`src/rtl/replay_ctrl.sv`:
```
// Replay buffer controller: sequence assignment, ACK purge, NAK/timeout replay and
// replay-count rollover for a data-link-layer transmit path.
module replay_ctrl #(
  parameter int unsigned SEQ_W      = 12,
  parameter int unsigned ADDR_W     = 4,
  parameter int unsigned TIMER_W    = 10,
  parameter int unsigned TIMEOUT    = 600,
  parameter int unsigned MAX_REPLAY = 4
) (
  input  logic              clk,
  input  logic              reset,
  input  logic              tlp_valid,
  output logic              tlp_ready,
  output logic              wr_en,
  output logic [ADDR_W-1:0] wr_addr,
  output logic [SEQ_W-1:0]  tlp_seq,
  input  logic              acknak_valid,
  input  logic [1:0]        acknak,
  input  logic [SEQ_W-1:0]  acknak_seq,
  output logic              rep_valid,
  input  logic              rep_ready,
  output logic [ADDR_W-1:0] rep_addr,
  output logic [SEQ_W-1:0]  rep_seq,
  output logic [ADDR_W:0]   occupancy,
  output logic              timeout_o,
  output logic              rollover_o,
  output logic              dllp_err
);

  localparam int unsigned      DEPTH    = 2 ** ADDR_W;
  localparam logic [SEQ_W-1:0] SeqOne   = SEQ_W'(1);
  localparam logic [SEQ_W-1:0] DepthSeq = SEQ_W'(DEPTH);

  typedef enum logic [0:0] {StIdle, StReplay} state_e;

  state_e             state_q, state_d;
  logic [SEQ_W-1:0]   next_seq_q, next_seq_d;
  logic [SEQ_W-1:0]   acked_seq_q, acked_seq_d;
  logic [SEQ_W-1:0]   rep_ptr_q, rep_ptr_d;
  logic [TIMER_W-1:0] timer_q, timer_d;
  logic [2:0]         replay_num_q, replay_num_d;

  logic [SEQ_W-1:0] occ_full, seq_off, last_seq;
  logic             is_ack, is_nak, seq_ok, purge, progress, window_left, expire;
  logic [3:0]       num_base, num_inc;

  assign occ_full  = next_seq_q - acked_seq_q - SeqOne;
  assign last_seq  = next_seq_q - SeqOne;
  assign seq_off   = acknak_seq - acked_seq_q;
  assign is_ack    = acknak_valid && (acknak == 2'b01);
  assign is_nak    = acknak_valid && (acknak == 2'b10);
  assign seq_ok    = (seq_off <= occ_full);
  assign purge     = (is_ack || is_nak) && seq_ok;
  assign dllp_err  = (is_ack || is_nak) && !seq_ok;
  assign progress  = purge && (acknak_seq != acked_seq_q);

  assign acked_seq_d = purge ? acknak_seq : acked_seq_q;
  // Anything still unacknowledged (writes landing this cycle are not replayed yet).
  assign window_left = (acked_seq_d != last_seq);

  assign occupancy = occ_full[ADDR_W:0];
  assign tlp_ready = (state_q == StIdle) && (occ_full < DepthSeq);
  assign wr_en     = tlp_valid && tlp_ready;
  assign wr_addr   = next_seq_q[ADDR_W-1:0];
  assign tlp_seq   = next_seq_q;

  assign expire    = (state_q == StIdle) && (occ_full != '0) &&
                     (timer_q == TIMER_W'(TIMEOUT - 1));
  assign timeout_o = expire;

  assign num_base = progress ? 4'd0 : {1'b0, replay_num_q};
  assign num_inc  = num_base + 4'd1;

  assign rep_addr = rep_valid ? rep_ptr_q[ADDR_W-1:0] : '0;
  assign rep_seq  = rep_valid ? rep_ptr_q : '0;

  always_comb begin
    state_d      = state_q;
    next_seq_d   = wr_en ? next_seq_q + SeqOne : next_seq_q;
    rep_ptr_d    = rep_ptr_q;
    timer_d      = timer_q;
    replay_num_d = num_base[2:0];
    rep_valid    = 1'b0;
    rollover_o   = 1'b0;
    unique case (state_q)
      StIdle: begin
        // NAK and expiry on the same cycle collapse into a single replay start.
        if (((is_nak && purge) || expire) && window_left) begin
          state_d   = StReplay;
          rep_ptr_d = acked_seq_d + SeqOne;
          timer_d   = '0;
          if (num_inc == 4'(MAX_REPLAY)) begin
            rollover_o   = 1'b1;
            replay_num_d = 3'd0;
          end else begin
            replay_num_d = num_inc[2:0];
          end
        end else if (expire || progress || (occ_full == '0)) begin
          timer_d = '0;
        end else begin
          timer_d = timer_q + TIMER_W'(1);
        end
      end
      StReplay: begin
        rep_valid = 1'b1;
        timer_d   = '0;
        if (purge && (seq_off >= (rep_ptr_q - acked_seq_q))) begin
          rep_ptr_d = acked_seq_d + SeqOne;
          if (!window_left) state_d = StIdle;
        end else if (rep_ready) begin
          rep_ptr_d = rep_ptr_q + SeqOne;
          if (rep_ptr_q == last_seq) state_d = StIdle;
        end
      end
      default: state_d = StIdle;
    endcase
  end

  always_ff @(posedge clk) begin
    if (reset) begin
      state_q      <= StIdle;
      next_seq_q   <= '0;
      acked_seq_q  <= '1;
      rep_ptr_q    <= '0;
      timer_q      <= '0;
      replay_num_q <= '0;
    end else begin
      state_q      <= state_d;
      next_seq_q   <= next_seq_d;
      acked_seq_q  <= acked_seq_d;
      rep_ptr_q    <= rep_ptr_d;
      timer_q      <= timer_d;
      replay_num_q <= replay_num_d;
    end
  end

endmodule

```
`config.mk`:
```
export PLATFORM = ihp-sg13g2
export DESIGN_NAME = replay_ctrl
export DESIGN_NICKNAME = d
export VERILOG_FILES = /design/src/rtl/replay_ctrl.sv
export SDC_FILE = /design/constraint.sdc
export NUM_CORES = 1
export LEC_CHECK = 0
export BUFFER_PORTS_ARGS = -buffer_cell sg13g2_buf_2
export CAP_MARGIN = 20
export CORE_MARGIN = 20
export CORE_UTILIZATION = 40
export DETAILED_ROUTE_END_ITERATION = 8
export HOLD_SLACK_MARGIN = 0.12
export SLEW_MARGIN = 15
export SYNTH_ARGS = -nofsm -noshare
export SYNTH_HDL_FRONTEND = slang
export SYNTH_SLANG_ARGS = --single-unit
```
`constraint.sdc`:
```
create_clock -name clk -period 6.4 [get_ports clk]
set_input_delay 1.28 -clock clk [delete_from_list [all_inputs] [get_ports clk]]
set_output_delay 1.28 -clock clk [all_outputs]
set_load 0.02 [all_outputs]
```
==> run metrics <==
outcome finished clean; reg2reg setup slack ~1.7 ns; CTS buffer count 9; # rows 45; Yosys top cell area share between 20% and 30%; clock latency on the worst-skew pair between 0.15 and 0.2 ns; area grow syn2layout 6.36%; Total Routing Usage GR ~8.3%; Final Cycle Share 93.7%; R2R cell count 21; H-tree levels 3; post-synthesis xor/xnor area fraction 14.6%; most numerous cell on the critical path a221oi_1; CP peak stage delay around 0.29 ns; Avg WL per Cell between 20 and 30 um; # Taps 0; max-fanout violation count 0; n_diodes 0; first-pass GRT wire length approximately 44 mm; die extent in x roughly 210 um; Crit Path Class in -> out; Placeable Area between 0.02 and 0.03 sq mm; Simple-Gate Fraction of Synth Area 38.0%; RSZ-0062 raised after global routing false; commonest non-fill, non-tap cell in the layout nand2_1; GP Congestion around 0.52; nets between 1,000 and 1,500; clock skew about 0.0057 ns; CTS max path bufs 2; number of global-route vias before repair approximately 6,800; min-delay src replay_num_q[2]; hold path endpoint replay_num_q[2]; CP cell instances buf_2, buf_1, a221oi_1, a21o_1, a221oi_1, a221oi_1, xor2_1, a221oi_1, and4_1, or4_1, a221oi_1, buf_1, buf_1, a21o_1, nand3_1, a22oi_1, nor4_2, nor4_1, nand2_1, nor3_1, buf_2; clock root buffer buf_8; fin worst setup slack 0.404 ns; max-slew violations 0; post_cts resized 0; min Tclk post-route 6.00 ns; dominant cell type by area after synthesis dfrbpq_1; ranking of synthesized cells by area dfrbpq_1 20%, xnor2_1 11%, nand2_1 5.4%; fraction of the yosys area taken by sequential cells 20.4%; fin area approximately 0.013 sq mm; reg-to-reg startpoint tlp_seq[1]; main combinational cell family by area after synthesis simple AND/OR/NAND/NOR gates; Chip Height approximately 210 um; DR pass1 iterations 5; Pwr Total roughly 730 uW; syn avg cell area 11.9 sq um; worst slew pin tran 0.463 ns; die footprint 0.0455 sq mm; critical path peak fanout 8; post-synth cell types 36; static leakage about 1100 nW; final hold violations 0; drt initial violations ~410; Final Routed Wirelength 27.8 mm; Worst VDD drop around 8 mV; PortBufs 61; Post-Place Worst Slack ~0.48 ns; synthesis-stage register bit count 50; Worst Path Required a little over 5 ns; power density over the cells ~57 mW/mm^2; Final Setup Violations 0; total number of yosys warnings 1; initial antenna violation count 0; Hold Path Stages 1; max-cap viol count 0; Hold Path Class reg -> reg; Detailed Place HPWL around 23 mm; Mapped Area ~0.012 sq mm; DR vias/cell 6.20; arrival time worst endpoint around 4.7 ns; CTS clk-pin slew, worst paths approximately 0.030 ns; Compound-Gate Fraction of Synth Area between 10% and 20%; total gr overflow 0; io pins 62; Syn Inst Count slightly above 1,000; CP max-delay cell a221oi_1; CTS tree built; TNS Setup 0 ns; most frequent cells in the layout 90 x nand2_1, 88 x nor2_1, 87 x xnor2_1; Final ANT Viol Nets 0; Cell Area, Placed about 0.013 sq mm; Starting Density 40.9%; Slew HR approximately 82%; Hold-fix buffers, CTS 0; Setup crit start kind input port; largest net degree at the start of global routing 9; remaining routing DRC violations 0; mux share of post-synthesis cell area 2.27%; CP Capture Type output port; Fmax achieved 0.167 GHz; Post-CTS Setup Repair Bufs 0; share of cells above drive strength 1 7.73%; CTS sink count 50; ys flop type dfrbpq_1; vias post-DR about 6,800; r2r endpoint timer_q[5]; post-layout util between 40% and 50%
==> layer usage <==
layer | vias up | track usage [%] | wire (um)
Metal5 | - | 0 | 14
Metal4 | 2 | 0.0393 | 822
Metal3 | 157 | 14.4 | 13300
Metal2 | 3071 | 19.2 | 13600
Metal1 | 3587 | - | -
==> power by group <==
group	internal (mW)	total (mW)	switching, mW
registers	0.414	0.416	0.00194
clock network	0.107	0.200	0.0922
logic	0.0422	0.112	0.0695
total	0.563	0.728	0.164
==> kinds of logic (layout without fill, tap and decap cells) <==
| group | count (synthesis) | count (layout) |
|---|---|---|
| mux | 15 | 15 |
| flops | 50 | 50 |
| simple gates | 500 | 500 |
| buf+inv | 148 | 190 |
| xor+xnor | 121 | 121 |
| compound gates | 174 | 174 |
| other cells | 1 | 50 |
==> synthesized netlist by cell type, drive strengths merged, types with 16 or more instances <==
library cell / n
buf: 99
nand2: 92
nor2: 88
xnor2: 87
nand3: 64
a21oi: 59
o21ai: 54
dfrbpq: 50
inv: 49
nor3: 44
nor2b: 38
nand2b: 35
and2: 34
xor2: 34
a221oi: 29
nor4: 29
a21o: 23
nand4: 18
or2: 16
==> per-stage QoR <==
stage               hold slack, ns  std cells
global placement             0.272       1085
finish                       0.279       1100
global route                 0.294       1100
CTS                          0.283       1100
floorplan                    0.260       1058
detailed placement           0.272       1085
==> state kept, by name, indices dropped and copies added, names as in the netlist <==
name / flops
timer_q: 10
replay_num_q: 3
state_q: 1
tlp_seq: 12
rep_ptr_q: 12
acked_seq_q: 12
==> area by class of cell <==
cell class	instances	area (sq um)
fill	1917	16600
multi-input combinational	810	8430
sequential	50	2450
timing repair buffer	126	1030
tie	50	363
inverter	49	269
clock buffer	9	212
clock inverter	6	32.7
==> critical path: cells and delay by family <==
family / cells / cell delay (ns)
AOI/OAI and AO/OA: 8 / 1.51
and+or+nand+nor: 7 / 0.97
buffers and inverters: 5 / 0.71
xor gates and xnor gates: 1 / 0.23
==> worst max path at each step <==
| stage | startpoint | end | depth (start not counted) |
|---|---|---|---|
| 2_1_floorplan | acknak_seq[0] | rollover_o | 21 |
| 3_3_place_gp | acknak_seq[2] | rollover_o | 21 |
| 3_5_place_dp | acknak_seq[2] | rollover_o | 21 |
| 4_1_cts | acknak_seq[2] | rollover_o | 21 |
| 5_1_grt | acknak_seq[2] | rollover_o | 21 |
| 6_report | acknak_seq[2] | rollover_o | 21 |
No activity file was read; power rests on OpenSTA's default activity.
